[src/rtl/game_pc_packet_rx.sv]
// Receive-side decoder for the 14-byte game-state packet: hunts for the header, collects
// 13 body bytes, validates reserved bits and commits all game fields atomically.
//   state  | meaning
//   S_HUNT | waiting for HEADER byte
//   S_BODY | collecting body bytes 1..13 under inter-byte timeout
module game_pc_packet_rx #(
  parameter int         TIMEOUT_CYCLES = 100000,
  parameter logic [7:0] HEADER         = 8'hA5
) (
  input  logic        clk,
  input  logic        rst_n,
  input  logic        i_rx_valid,
  input  logic [7:0]  i_rx_data,
  input  logic        i_rx_err,
  output logic        o_frame_valid,
  output logic        o_err_format,
  output logic        o_err_timeout,
  output logic        o_err_line,
  output logic        o_busy,
  output logic [15:0] o_frame_cnt,
  output logic [1:0]  o_winner,
  output logic [3:0]  o_state,
  output logic        o_playerA,
  output logic        o_playerB,
  output logic        o_saw_active,
  output logic        o_reverse_active,
  output logic        o_handcuff_active,
  output logic        o_bullet_report_valid,
  output logic        o_bullet_report,
  output logic [2:0]  o_report_idx,
  output logic [2:0]  o_hp_p0,
  output logic [2:0]  o_hp_p1,
  output logic [3:0]  o_total_bullet,
  output logic [3:0]  o_total_bullet_remaining,
  output logic [2:0]  o_bullet_filled,
  output logic [2:0]  o_bullet_empty,
  output logic [3:0]  o_bullet_bitmap_ptr,
  output logic [7:0]  o_bullet_bitmap,
  output logic [3:0]  o_item_column_p0_0,
  output logic [3:0]  o_item_column_p0_1,
  output logic [3:0]  o_item_column_p0_2,
  output logic [3:0]  o_item_column_p0_3,
  output logic [3:0]  o_item_column_p0_4,
  output logic [3:0]  o_item_column_p0_5,
  output logic [3:0]  o_item_column_p1_0,
  output logic [3:0]  o_item_column_p1_1,
  output logic [3:0]  o_item_column_p1_2,
  output logic [3:0]  o_item_column_p1_3,
  output logic [3:0]  o_item_column_p1_4,
  output logic [3:0]  o_item_column_p1_5
);

  localparam int             CW        = $clog2(TIMEOUT_CYCLES);
  localparam logic [CW-1:0]  CNT_LIMIT = CW'(TIMEOUT_CYCLES - 1);
  localparam logic [3:0]     LAST_IDX  = 4'd13;

  typedef enum logic {S_HUNT = 1'b0, S_BODY = 1'b1} state_t;

  state_t          state_q, state_d;
  logic [3:0]      idx_q, idx_d;
  logic [CW-1:0]   cnt_q, cnt_d;
  logic [7:0]      shadow_q [1:12];
  logic [95:0]     fields_q, fields_d;
  logic [15:0]     frame_cnt_q;
  logic            fv_q, fv_d, fmt_q, fmt_d, to_q, to_d, line_q, line_d;
  logic            shadow_we, commit_en, rsv_bad;

  assign rsv_bad = |{shadow_q[3][4], shadow_q[3][0], shadow_q[5][4], shadow_q[5][0],
                     shadow_q[6][3:0]};

  // Reserved bits are dropped here; the last byte comes straight from the input.
  assign fields_d = {shadow_q[1], shadow_q[2],
                     shadow_q[3][7:5], shadow_q[3][3:1],
                     shadow_q[4],
                     shadow_q[5][7:5], shadow_q[5][3:1],
                     shadow_q[6][7:4], shadow_q[7],
                     shadow_q[8], shadow_q[9], shadow_q[10], shadow_q[11], shadow_q[12],
                     i_rx_data};

  always_comb begin
    state_d   = state_q;
    idx_d     = idx_q;
    cnt_d     = cnt_q;
    shadow_we = 1'b0;
    commit_en = 1'b0;
    fv_d      = 1'b0;
    fmt_d     = 1'b0;
    to_d      = 1'b0;
    line_d    = 1'b0;
    case (state_q)
      S_HUNT: begin
        if (i_rx_valid && i_rx_data == HEADER) begin
          state_d = S_BODY;
          idx_d   = 4'd1;
          cnt_d   = '0;
        end
      end
      S_BODY: begin
        if (i_rx_err) begin
          state_d = S_HUNT;
          idx_d   = 4'd0;
          cnt_d   = '0;
          line_d  = 1'b1;
        end else if (i_rx_valid) begin
          cnt_d = '0;
          if (idx_q == LAST_IDX) begin
            state_d   = S_HUNT;
            idx_d     = 4'd0;
            fmt_d     = rsv_bad;
            fv_d      = !rsv_bad;
            commit_en = !rsv_bad;
          end else begin
            shadow_we = 1'b1;
            idx_d     = idx_q + 4'd1;
          end
        end else if (cnt_q == CNT_LIMIT) begin
          state_d = S_HUNT;
          idx_d   = 4'd0;
          cnt_d   = '0;
          to_d    = 1'b1;
        end else begin
          cnt_d = cnt_q + CW'(1);
        end
      end
      default: state_d = S_HUNT;
    endcase
  end

  always_ff @(posedge clk or negedge rst_n) begin
    if (!rst_n) begin
      state_q     <= S_HUNT;
      idx_q       <= 4'd0;
      cnt_q       <= '0;
      fields_q    <= '0;
      frame_cnt_q <= 16'd0;
      fv_q        <= 1'b0;
      fmt_q       <= 1'b0;
      to_q        <= 1'b0;
      line_q      <= 1'b0;
      for (int i = 1; i <= 12; i++) shadow_q[i] <= 8'd0;
    end else begin
      state_q <= state_d;
      idx_q   <= idx_d;
      cnt_q   <= cnt_d;
      fv_q    <= fv_d;
      fmt_q   <= fmt_d;
      to_q    <= to_d;
      line_q  <= line_d;
      if (shadow_we) shadow_q[idx_q] <= i_rx_data;
      if (commit_en) begin
        fields_q    <= fields_d;
        frame_cnt_q <= frame_cnt_q + 16'd1;
      end
    end
  end

  assign o_frame_valid = fv_q;
  assign o_err_format  = fmt_q;
  assign o_err_timeout = to_q;
  assign o_err_line    = line_q;
  assign o_busy        = (state_q == S_BODY);
  assign o_frame_cnt   = frame_cnt_q;

  assign {o_winner, o_state, o_playerA, o_playerB,
          o_saw_active, o_reverse_active, o_handcuff_active,
          o_bullet_report_valid, o_bullet_report, o_report_idx,
          o_hp_p0, o_hp_p1,
          o_total_bullet, o_total_bullet_remaining,
          o_bullet_filled, o_bullet_empty,
          o_bullet_bitmap_ptr, o_bullet_bitmap,
          o_item_column_p0_0, o_item_column_p0_1, o_item_column_p0_2,
          o_item_column_p0_3, o_item_column_p0_4, o_item_column_p0_5,
          o_item_column_p1_0, o_item_column_p1_1, o_item_column_p1_2,
          o_item_column_p1_3, o_item_column_p1_4, o_item_column_p1_5} = fields_q;

endmodule

[config.mk]
export PLATFORM = asap7
export DESIGN_NAME = game_pc_packet_rx
export DESIGN_NICKNAME = d
export VERILOG_FILES = /design/src/rtl/game_pc_packet_rx.sv
export SDC_FILE = /design/constraint.sdc
export NUM_CORES = 1
export LEC_CHECK = 0
export BUFFER_PORTS_ARGS = -buffer_cell BUFx2_ASAP7_75t_R
export CAP_MARGIN = 20
export CORE_UTILIZATION = 50
export CORNER = TC
export CTS_CLUSTER_SIZE = 20
export DETAILED_ROUTE_END_ITERATION = 16
export GPL_ROUTABILITY_DRIVEN = 1
export HOLD_SLACK_MARGIN = 2.0
export PLACE_DENSITY = 0.71
export SYNTH_ARGS = -nofsm -noshare
export SYNTH_HDL_FRONTEND = slang
export SYNTH_SLANG_ARGS = --single-unit
[constraint.sdc]
# times in ps, capacitances in fF
create_clock -name clk -period 608 [get_ports clk]
set_input_delay 121.6 -clock clk [delete_from_list [all_inputs] [get_ports clk]]
set_output_delay 121.6 -clock clk [all_outputs]
set_load 2 [all_outputs]
**Word level (Yosys, flattened, before mapping)**

Index checks and enable logic that the tools add are counted.

- $lt $le $gt $ge: 2
- Muxes and demuxes: 37
- Reductions and logical operators: 5
- Eq/ne operators: 5
- Bitwise logic cells: 2
- Add/sub/neg operators: 3

Operators by type and width:

| cell | count |
|---|---|
| 96-bit bitwise mux | 1 |
| 17-bit 2-to-1 mux | 4 |
| 17-bit case mux with 2 select lines | 1 |
| 8-bit demux with 4-bit select | 1 |
| 1-bit 2-to-1 mux | 22 |
| 4-bit 2-to-1 mux | 5 |
| 17-bit by 1-bit adder with 17-bit output, second input constant | 1 |
| 17-bit equality test, second input constant | 1 |
| 16-bit by 1-bit adder with 16-bit output, second input constant | 1 |
| 8-bit equality test, second input constant | 1 |
| 8-bit 2-to-1 mux | 1 |
| 4-bit case mux with 2 select lines | 1 |
| 8-bit OR reduction | 1 |
| 5-bit greater-or-equal comparator, second input constant | 1 |
| 5-bit by 1-bit < comparator with 1-bit output, second input constant | 1 |
| 4-bit inverter with 5-bit output | 1 |
| 4-bit by 1-bit adder with 4-bit output, second input constant | 1 |
| 4-bit equality test, second input constant | 1 |
| 4-bit by 3-bit != test with 1-bit output, second input constant | 1 |
| 1-bit logical AND | 2 |
| 2-bit != test, second input constant | 1 |
| 1-bit case mux with 2 select lines | 1 |
| 2-bit AND reduction | 1 |
| 1-bit logical NOT | 1 |
| 1-bit inverter | 1 |

- Output and inout bits: 117
- Input port bits: 12
- Logic and storage cells: 75
- Register bits: 234

**Longest topological paths before layout**

Gate-level depths: netlist (run 1).

- Word-level depth: 6
- Mapped depth: 9
- Mapped depth without buffers: 6

**Least setup slack after synthesis (run 1)**

OpenSTA, ideal clock, no wires.

- Path type: input to register
- Start: in i_rx_err
- End: reg fields_q[16]
- Path slack: 255.0 ps
- Path buffers: 3
- Stages: 8
- Data arrival time: 334.2 ps
- Data required time: 589.2 ps
- Library setup time: 18.8 ps
- Cells stage by stage: OR2x2 -> OR5x1 -> OR2x2 -> BUFx6f -> INVx4 -> BUFx12f -> BUFx6f -> OA21x2

- Word-level cells in the longest chain between the ends: 2

Ends and longest elaborated chain:

| element | RTL line | RTL |
|---|---|---|
| from (decl) | 14 | `input logic i_rx_err,` |
| 1-bit 2-to-1 mux | 99 | `if (i_rx_err) begin` |
| 1-bit 2-to-1 mux | 90 | `case (state_q)` |
| to (signal assigned) | 151 | `fields_q <= fields_d;` |
| to (decl) | 63 | `logic [95:0] fields_q, fields_d;` |

Every way passes these cells.
A chain may end at the register's enable or synchronous reset.

**Final worst setup path (run 1)**

- Start: reg idx_q[2]
- End: reg fields_q[11]

- Word-level cells in the longest chain between the ends: 5

Ends and longest elaborated chain:

| element | RTL line | RTL |
|---|---|---|
| from (decl) | 60 | `logic [3:0] idx_q, idx_d;` |
| from (signal assigned) | 143 | `idx_q <= idx_d;` |
| 4-bit equality test | 106 | `if (idx_q == LAST_IDX) begin` |
| 1-bit 2-to-1 mux | 106 |  |
| 1-bit 2-to-1 mux | 104 | `end else if (i_rx_valid) begin` |
| 1-bit 2-to-1 mux | 99 |  |
| 1-bit 2-to-1 mux | 90 |  |

Every way passes these cells.

==> metrics, run 1 <==
die height a little under 20 um; main combinational cell family by area after synthesis simple AND/OR/NAND/NOR gates; Slew Limit Fails 88; largest area contributor in the synthesized netlist DFFASRHQNx1; required time worst endpoint 687 ps; Min-Delay Path Class input port to asynchronous set/reset pin; Final TNS setup 0 ps; share of cells above drive strength 1 29.2%; WL/cell 1.89 um; n_diodes 0; Arrival @ worst endpoint 544 ps; Min Clock Period, post-route about 470 ps; H-tree Lvls 1; first-pass GRT wire length between 4 and 5 mm; worst-skew pair later-pin latency 102 ps; clock-pin transition on the worst setup and hold timing paths 16 ps; routed vias/inst 6.51; post-synthesis compound-gate area fraction 15.8%; Async SR Flop Fraction 100%; GR Overflow Total 0; sequential area share after synthesis 57.6%; CTS tree built; worst reg2reg endpoint fields_q[11]$_DFFE_PN0P_; smallest setup slack after layout 143 ps; Clock Path Buffers 3; CP Capture Type flop; Top-Level Pins 129; routed wl M4 289 um; PD cells 4600 nW/um^2; Peak supply drop 1.41 mV; Finished Cell Area 181 sq um; simple-gate share of the synthesized area 17.3%; failing checks max-slew violations; R2R depth 6; Core ar. 302 sq um; final hold violations 0; FF/Latch Area about 90 sq um; Peak Freq between 2000 and 2500 MHz; chip width 19.6 um; mapped cell area around 150 sq um; synthesized area per cell roughly 0.16 sq um; Max-slew headroom -14.2%; cell row count 64; CTS sink count between 200 and 250; wl on M2 1.07 mm; XOR/XNOR Fraction of Synth Area between 1 and 1.5%; Antenna Nets Post-Route 0; IO Port Bufs 128; final setup violation count 0; r2r setup slk 143 ps; Worst R2R Start idx_q[2]$_DFFE_PN0P_; Via Count 9595; HPWL Detailed 1.86 mm; Area growth syn-to-layout 17.2%; TritonCTS Buffers 28; total leakage power 130 nW; vias in the first global route 8528; clock root cell BUFx4; outcome complete, but fails checks; cells after synthesis 976; CP Launch Type flop; Synth area leaders DFFASRHQNx1 58%, OA21x2 9.3%, NAND2x1 8.1%; yosys synthesis warning count 1; post_cts resized 0; overall routing resource usage 8.83%; Synth Flop Type DFFASRHQNx1; Placed Area approximately 170 sq um; Multi-input gate area ~53 sq um; drt first-iter violations 352; Place WS approximately 130 ps; die area 382 sq um; initial core utilization about half; flops & latches, synth 234; DRC Markers 0; Crit Path Category flop to flop; Post-CTS Setup Bufs 0; Max Cap Violations 0; post-synthesis adder-cell area fraction 0%; Final Skew 9.08 ps; RSZ-0062 raised after global routing no; RD Place Congestion about 0.54; M3 wire length 1.33 mm; fin crit share between 70% and 80%; Yosys top cell area share 57.6%; Worst Max-Slew Pin Slew approximately 370 ps; Distinct cells, synth 31; final WL around 2.8 mm; Nets 1338; largest net degree at the start of global routing 129; highest fanout seen on the critical path 76; drt pass-1 iters 3; Fill cells 1652
cell type report:
class,count,share of cell area [%]
clock inverter,2,0.242
tie,234,5.67
inverter,147,3.59
multi-input combinational,546,29.4
sequential,234,49.1
timing repair buffer,135,5.73
clock buffer,48,4.22
tap,128,2.07
synth_stat cells (3+ instances only):
cell type    number
BUFx2            25
BUFx12f           8
OAI21x1          12
INVx1           146
AND3x1           11
OR5x1             7
AND4x1            9
DFFASRHQNx1     234
AO221x1           3
AO31x2            4
OR3x1            19
BUFx3             3
OA21x2          141
OR2x2            11
AO21x1           62
XNOR2x2          12
NAND2x1         143
BUFx6f            7
OR4x1            13
AND2x2           28
OA211x2           8
BUFx4f            5
NOR2x1           57
cell usage in the layout, fill, tap and decap left out, types with 8 or more instances in the layout:
cell type    synthesis  final
DFFASRHQNx1        234    234
TIEHIx1              1    234
INVx1              146    146
NAND2x1            143    143
OA21x2             141    141
BUFx2               25    134
AO21x1              62     62
NOR2x1              57     57
BUFx8                0     37
AND2x2              28     28
OR3x1               19     19
OR4x1               13     13
XNOR2x2             12     12
OAI21x1             12     12
OR2x2               11     11
AND3x1              11     11
AND4x1               9      9
OA211x2              8      8
repair_timing:
| action | 4_1_cts | 5_1_grt |
|---|---|---|
| setup endpoints to repair | 0 | 0 |
| hold buffers | 1 | 0 |
| hold endpoints to repair | 1 | 0 |
how the worst max path moves through the flow:
stage,startpoint,endpoint,cells past startpoint
after CTS,idx_q[2]$_DFFE_PN0P_,fields_q[11]$_DFFE_PN0P_,6
after detailed placement,i_rx_err,fields_q[16]$_DFFE_PN0P_,7
after global placement,i_rx_err,fields_q[11]$_DFFE_PN0P_,7
after floorplan,i_rx_err,fields_q[16]$_DFFE_PN0P_,8
final,idx_q[2]$_DFFE_PN0P_,fields_q[11]$_DFFE_PN0P_,6
after global routing,idx_q[2]$_DFFE_PN0P_,fields_q[11]$_DFFE_PN0P_,6
flip-flops by register name (all words and copies together), names as in the netlist:
register	cells
fields_q	96
o_frame_cnt	16
idx_q	4
o_err_timeout	1
o_err_format	1
fields_d	88
o_busy	1
o_err_line	1
shadow_q	8
o_frame_valid	1
cnt_q	17
kinds of logic after synthesis:
group           Yosys count
simple gates            299
compound gates          235
flops                   234
buf+inv                 195
xor+xnor                 12
other cells               1
where the power goes:
part | leakage [nW] | switching (mW) | total, mW | internal [mW]
Clock | 10.5 | 0.160 | 0.398 | 0.238
Combinational | 77.5 | 0.0471 | 0.0728 | 0.0256
Sequential | 41.7 | 0.00677 | 0.360 | 0.353
Total | 130 | 0.214 | 0.831 | 0.617
critical path: stages (launching register included):
cell and delay (ps):
DFFASRHQNx1 74, OR2x2 40, OR5x1 66, OR2x2 47, INVx5 39, BUFx10 73
OA21x2 32
per-stage QoR:
stage               util, %  hold WS, ps  power [mW]  cells
finish                 59.7         22.8       0.831   1474
global route           59.7         14.0       0.856   1474
CTS                    59.7         18.4       0.836   1474
detailed placement     57.0         70.8       0.441   1423
global placement       57.0         69.2       0.440   1423
floorplan                 -         67.7       0.411   1209
metal layers:
metal,vias up,global-route usage [%],share of wire (%)
M7,-,0,0
M6,0,0,0
M5,0,1.85,3.4
M4,110,2.20,10
M3,578,17.1,48
M2,5337,22.4,38
M1,3570,-,-
No activity file was read; power rests on OpenSTA's default activity.
==> run 2: changes to the inputs <==
Settings changed: ABC_AREA set to 1, PLACE_DENSITY 0.71 to 0.74.
Clock period 608 ps to 420 ps, I/O delays scaled along.
==> metrics, run 2 <==
outcome complete, no violations; yosys synthesis warning count 1 (unchanged); Clock Path Buffers 3 (unchanged); Min-Delay Path Class input port to flop; largest net degree at the start of global routing 72 (-44%); Yosys top cell area share 54.2% (-3.3 points); mapped cell area 164 sq um (+6.2%); final worst hold slack 14.7 ps (-8.18 ps); Synth Flop Type DFFASRHQNx1; routed vias/inst 6.29 (-3.4%); CTS sink count 234 (unchanged); Finished Core Util 58.1% (-1.6 points); Top-Level Pins 129 (unchanged); die height 20.1 um (+2.7%); drt pass-1 iters 4 (+1); Critical Path Most Common Cell NOR2x1; R2R depth 9 (+3); main combinational cell family by area after synthesis simple AND/OR/NAND/NOR gates; Via Count 9725 (+1.4%); r2r setup slk 81 ps (-62 ps); clock root cell BUFx4; clock-pin transition on the worst setup and hold timing paths 15 ps (about the same); Max-slew headroom 34.7% (+49 points); Fill cells 1704 (+3.1%); overall routing resource usage 8.54% (-0.29 points); delay of the slowest critical-path stage 71 ps (-3 ps); RD Place Congestion 0.561 (+4.1%); PD cells 5500 nW/um^2 (+20%); Distinct cells, synth 34 (+9.7%); highest fanout seen on the critical path 42 (-45%); M3 wire length 1.42 mm (+7.0%); initial core utilization 50.9% (-0.065 points); post-synthesis compound-gate area fraction 14.4% (-1.4 points); Critical-path top delay cell DFFASRHQNx1; Peak Freq 2950 MHz (+37%); Worst Max-Slew Pin Slew 209 ps (-156 ps); hold path start i_rx_err; wl on M2 1.08 mm (+0.94%); WL/cell 1.84 um (-2.4%); fin crit share 80.8% (+4.3 points); Async SR Flop Fraction 100% (unchanged); share of cells above drive strength 1 24.4% (-4.8 points); Crit Path Category flop to flop; commonest non-fill, non-tap cells in the layout 234 x DFFASRHQNx1, 234 x TIEHIx1, 225 x NOR2x1; worst reg2reg endpoint fields_q[82]$_DFFE_PN0P_; cells after synthesis 1044 (+7.0%); Post-CTS Setup Bufs 0 (unchanged); total power 1.03 mW (+24%); chip width 20.1 um (+2.7%); final hold violations 0 (unchanged); drt first-iter violations 237 (-33%); Peak supply drop 2.10 mV (+49%); CTS tree built; flops & latches, synth 234 (unchanged); n_diodes 0 (unchanged); post-synthesis adder-cell area fraction 0% (unchanged); GR Overflow Total 0 (unchanged); Synth top cells by count 234 x DFFASRHQNx1, 225 x NOR2x1, 158 x INVx1; final WL 2.85 mm (+2.4%); largest area contributor in the synthesized netlist DFFASRHQNx1; RSZ-0062 raised after global routing no; CP Launch Type flop; CP Capture Type flop; Arrival @ worst endpoint 429 ps (-115 ps); Worst Setup EP fields_q[82]$_DFFE_PN0P_; simple-gate share of the synthesized area 18.8% (+1.5 points); HPWL Detailed 1.97 mm (+6.3%); post_cts resized 0 (unchanged); Nets 1412 (+5.5%); Antenna Nets Post-Route 0 (unchanged); Max Cap Violations 0 (unchanged); total leakage power 153 nW (+18%); routed wl M4 255 um (-12%); Synth area leaders DFFASRHQNx1 54%, NOR2x1 12%, AO21x1 6.0%; H-tree Lvls 1 (unchanged); sequential area share after synthesis 54.2% (-3.3 points); max reg flops 96 (unchanged); launch point of the worst path idx_q[1]$_DFFE_PN0P_; most frequent cell after synthesis DFFASRHQNx1; Area growth syn-to-layout 14.2%; Final TNS setup 0 ps (unchanged); worst-skew pair later-pin latency 100 ps (-2 ps); TritonCTS Buffers 28 (unchanged); Worst R2R Start idx_q[1]$_DFFE_PN0P_; required time worst endpoint 510 ps (-177 ps); die area 403 sq um (+5.5%); Top reg by flops fields_q; IO Port Bufs 128 (unchanged); final setup violation count 0 (unchanged); first-pass GRT wire length 4.57 mm (+2.9%); Slew Limit Fails 0 (-100%); DRC Markers 0 (unchanged); cell row count 66 (+3.1%); vias in the first global route 9009 (+5.6%); synthesized area per cell 0.157 sq um (-0.74%); crit path cell chain INVx2, NOR2x1, AND2x2, NAND2x2, NOR2x2, INVx5, BUFx3, NOR2x1, AO21x2; Final Skew 8.00 ps (-1.08 ps); Core ar. 321 sq um (+6.3%); XOR/XNOR Fraction of Synth Area 2.46% (+1.2 points); Min Clock Period, post-route 339 ps (-126 ps)
-- run 2: changes by cell type after synthesis, moves of 16 or more --
cell / change
AO21x1: +51
AO21x2: +76
NAND2x1: -108
NOR2x1: +168
OA21x2: -129
OR3x1: -16
XOR2x2: +21
-- run 2: worst min-delay path by stage --
stage                                       endpoint  cells after the start  slack [ps]
after global placement    o_frame_cnt[3]$_DFFE_PN0P_                      1          63
final                           o_err_line$_DFF_PN0_                      3          15
after floorplan                cnt_q[10]$_DFFE_PN0P_                      1          60
after global routing        fields_q[54]$_DFFE_PN0P_                      3           6
after detailed placement       cnt_q[10]$_DFFE_PN0P_                      1          62
after CTS                   fields_q[54]$_DFFE_PN0P_                      2           8
-- run 2: cell families after synthesis --
logic type | Yosys count
flip-flops | 234
XOR/XNOR | 25
AO/OA/AOI/OAI | 239
other | 1
AND/OR/NAND/NOR | 326
buffers and inverters | 219
-- run 2: critical path, delay by kind of cell, from the launching register on --
family	cells	cell delay (ps)
AOI/OAI and AO/OA	1	26
buffers and inverters	3	100
DFF	1	71
and+or+nand+nor	5	108
-- run 2: metal layers --
metal | vias to the layer above | track usage, % | share of wire, %
M7 | - | 0 | 0
M6 | 0 | 0 | 0
M5 | 0 | 1.79 | 3.4
M4 | 112 | 2.15 | 8.9
M3 | 522 | 17.5 | 50
M2 | 5400 | 20.5 | 38
M1 | 3691 | - | -
-- run 2: cell type report --
class,count,area (sq um),area share (%)
Clock inverter,1,0.117,0.0625
Clock buffer,44,6.59,3.53
Tie cell,234,10.2,5.48
Timing Repair Buffer,145,11.3,6.07
Tap cell,132,3.85,2.06
Inverter,167,7.57,4.05
Multi-Input combinational cell,590,58.3,31.2
Sequential cell,234,88.7,47.5
-- run 2: per-stage QoR --
step           instances  instance area, sq um  setup WS, ps
4_1_cts             1546                   187          83.8
5_1_grt             1547                   187          71.5
3_5_place_dp        1500                   180          73.6
2_1_floorplan       1277                   174           138
6_report            1547                   187          80.5
3_3_place_gp        1500                   180          78.3
-- run 2: timing repair --
| action | in CTS | in global routing |
|---|---|---|
| hold buffers | 1 | 1 |
| endpoints found under the hold margin | 44 | 1 |
| endpoints found under the setup margin | 0 | 0 |
-- run 2: power by group --
part | internal [mW] | switching (mW) | total (mW)
registers | 0.462 | 0.00262 | 0.465
clock network | 0.293 | 0.224 | 0.517
logic | 0.00666 | 0.0391 | 0.0459
total | 0.761 | 0.266 | 1.03
==> run 3: changes to the inputs <==
Settings changed: PLACE_DENSITY 0.74 to 0.71.
Clock period 420 ps to 320 ps, I/O delays scaled along.
==> metrics, run 3 (synthesis results as in run 2) <==
total leakage power 159 nW (+3.9%); share of cells above drive strength 1 25.9% (+1.5 points); Min Clock Period, post-route 300 ps (-39.5 ps); RD Place Congestion 0.558 (-0.57%); Peak Freq 3330 MHz (+13%); Finished Cell Area 190 sq um (+1.7%); Clock Power Share 51.2% (+0.9 points); CP Capture Type flop; highest fanout seen on the critical path 34 (-19%); total power 1.38 mW (+35%); WL/cell 1.85 um (+0.40%); CP Launch Type flop; H-tree Lvls 1 (unchanged); Max Cap Violations 0 (unchanged); switching share of power 25.2% (-0.67 points); P_sw 0.349 mW (+31%); Peak supply drop 2.81 mV (+34%); Max-slew headroom 46.9% (+12 points); IO Port Bufs 128 (unchanged); HPWL Detailed 2.02 mm (+2.2%); PD cells 7280 nW/um^2 (+32%); Slew Limit Fails 0 (unchanged); final setup violation count 0 (unchanged); clock-pin transition on the worst setup and hold timing paths 15 ps (about the same); Top reg by flops fields_q; Top-Level Pins 129 (unchanged); vias in the first global route 9183 (+1.9%); Fill cells 1740 (+2.1%); Antenna Nets Post-Route 0 (unchanged); Worst R2R Start idx_q[1]$_DFFE_PN0P_; Post-CTS Setup Bufs 0 (unchanged); max reg flops 96 (unchanged); Min-Delay Path Class input port to flop; overall routing resource usage 8.74% (+0.20 points); outcome complete, no violations; Crit Path Category flop to flop; CTS tree built; drt pass-1 iters 3 (-1); Via Count 9932 (+2.1%); final hold violations 0 (unchanged); chip width 20.1 um (unchanged); initial core utilization 50.9% (unchanged); Area growth syn-to-layout 16.1%; final WL 2.92 mm (+2.3%); commonest non-fill, non-tap cells in the layout 234 x DFFASRHQNx1, 234 x TIEHIx1, 225 x NOR2x1; first-pass GRT wire length 4.68 mm (+2.3%); die area 403 sq um (unchanged); Placed Area 182 sq um (+1.3%); GR Overflow Total 0 (unchanged); Final TNS setup 0 ps (unchanged); CTS sink count 234 (unchanged); Core ar. 321 sq um (unchanged); Final Skew 7.75 ps (-0.251 ps); TritonCTS Buffers 28 (unchanged); Placed Cells 1524 (+1.6%); Pint 1.03 mW (+36%); n_diodes 0 (unchanged); required time worst endpoint 401 ps (-108 ps); Clock Path Buffers 3 (unchanged); DRC Markers 0 (unchanged); routed vias/inst 6.30 (+0.25%); cell row count 66 (unchanged); clock root cell BUFx4; largest net degree at the start of global routing 69 (-4.2%); fin crit share 93.8% (+13 points); Finished Layout Cells 1576 (+1.9%); launch point of the worst path idx_q[1]$_DFFE_PN0P_; hold path start i_rx_data[3]; die height 20.1 um (unchanged); Arrival @ worst endpoint 381 ps (-48 ps); Flop pwr share 44.1% (-1.1 points); drt first-iter violations 196 (-17%); Nets 1438 (+1.8%); RSZ-0062 raised after global routing no; Worst Max-Slew Pin Slew 170 ps (-39.2 ps); worst-skew pair later-pin latency 100 ps (about the same); Gate power share 4.7% (+0.2 points)
run 3: cell types whose count changed in the layout (fill, tap and decap cells not counted):
cell     before  now
BUFx10        1    3
BUFx2       138  141
BUFx8        31   34
INVx6         1    0
BUFx3         7   27
BUFx4f        0    1
BUFx12f       0    1
run 3: what timing repair did:
item,in CTS,in global routing
resized for setup,0,2
hold endpoints to repair,38,2
hold buffers,3,1
setup endpoints to repair,0,5
run 3: area by class of cell:
type | count | area [sq um] | area share [%]
clock buffer | 48 | 7.19 | 3.79
timing repair buffer | 171 | 14.0 | 7.38
multi-input combinational | 590 | 58.3 | 30.7
tie | 234 | 10.2 | 5.39
inverter | 167 | 7.57 | 3.98
tap | 132 | 3.85 | 2.03
sequential | 234 | 88.7 | 46.7
run 3: power groups by stage:
| stage | Combinational (mW) | Sequential (mW) | Clock, mW |
|---|---|---|---|
| CTS | 0.0643 | 0.609 | 0.718 |
| detailed placement | 0.0634 | 0.624 | 0 |
| global route | 0.0700 | 0.609 | 0.744 |
| finish | 0.0649 | 0.609 | 0.708 |
| floorplan | 0.0341 | 0.624 | 0 |
| global placement | 0.0631 | 0.624 | 0 |
run 3: path summary, 6_finish.rpt:
| path | endpoint | slack, ps | depth (start not counted) |
|---|---|---|---|
| min in group asynchronous | fields_d[32]$_DFFE_PN0P_ | 24 | 4 |
| min | fields_d[51]$_DFFE_PN0P_ | 7 | 4 |
| max | o_frame_cnt[4]$_DFFE_PN0P_ | 20 | 8 |
| min reg2reg | cnt_q[10]$_DFFE_PN0P_ | 64 | 1 |
| max reg2reg | o_frame_cnt[4]$_DFFE_PN0P_ | 20 | 8 |
| max in group asynchronous | fields_q[2]$_DFFE_PN0P_ | 231 | 4 |
run 3: per-stage QoR:
stage | worst slack (ps) | utilization (%) | hold WS, ps
global placement | 29.0 | 56.7 | 62.9
finish | 20.0 | 59.1 | 7.39
global route | 11.7 | 59.1 | 2.29
floorplan | 39.6 | - | 42.8
detailed placement | 26.6 | 56.7 | 64.1
CTS | 17.7 | 59.0 | 3.42
run 3: worst max-delay path, stage by stage (launching register included):
cell and delay, ps:
DFFASRHQNx1 71, INVx2 20, NOR2x1 15, AND2x2 29, NAND2x2 14, NOR2x2 18
BUFx10 37, AND2x2 34, XOR2x2 33
run 3: metal layers:
metal	global-route usage [%]	up-vias	routed length, um
M1	-	3746	-
M2	20.3	5559	1090
M3	18.5	510	1480
M4	2.03	117	250
M5	1.90	0	98
M6	0	0	0
M7	0	-	0
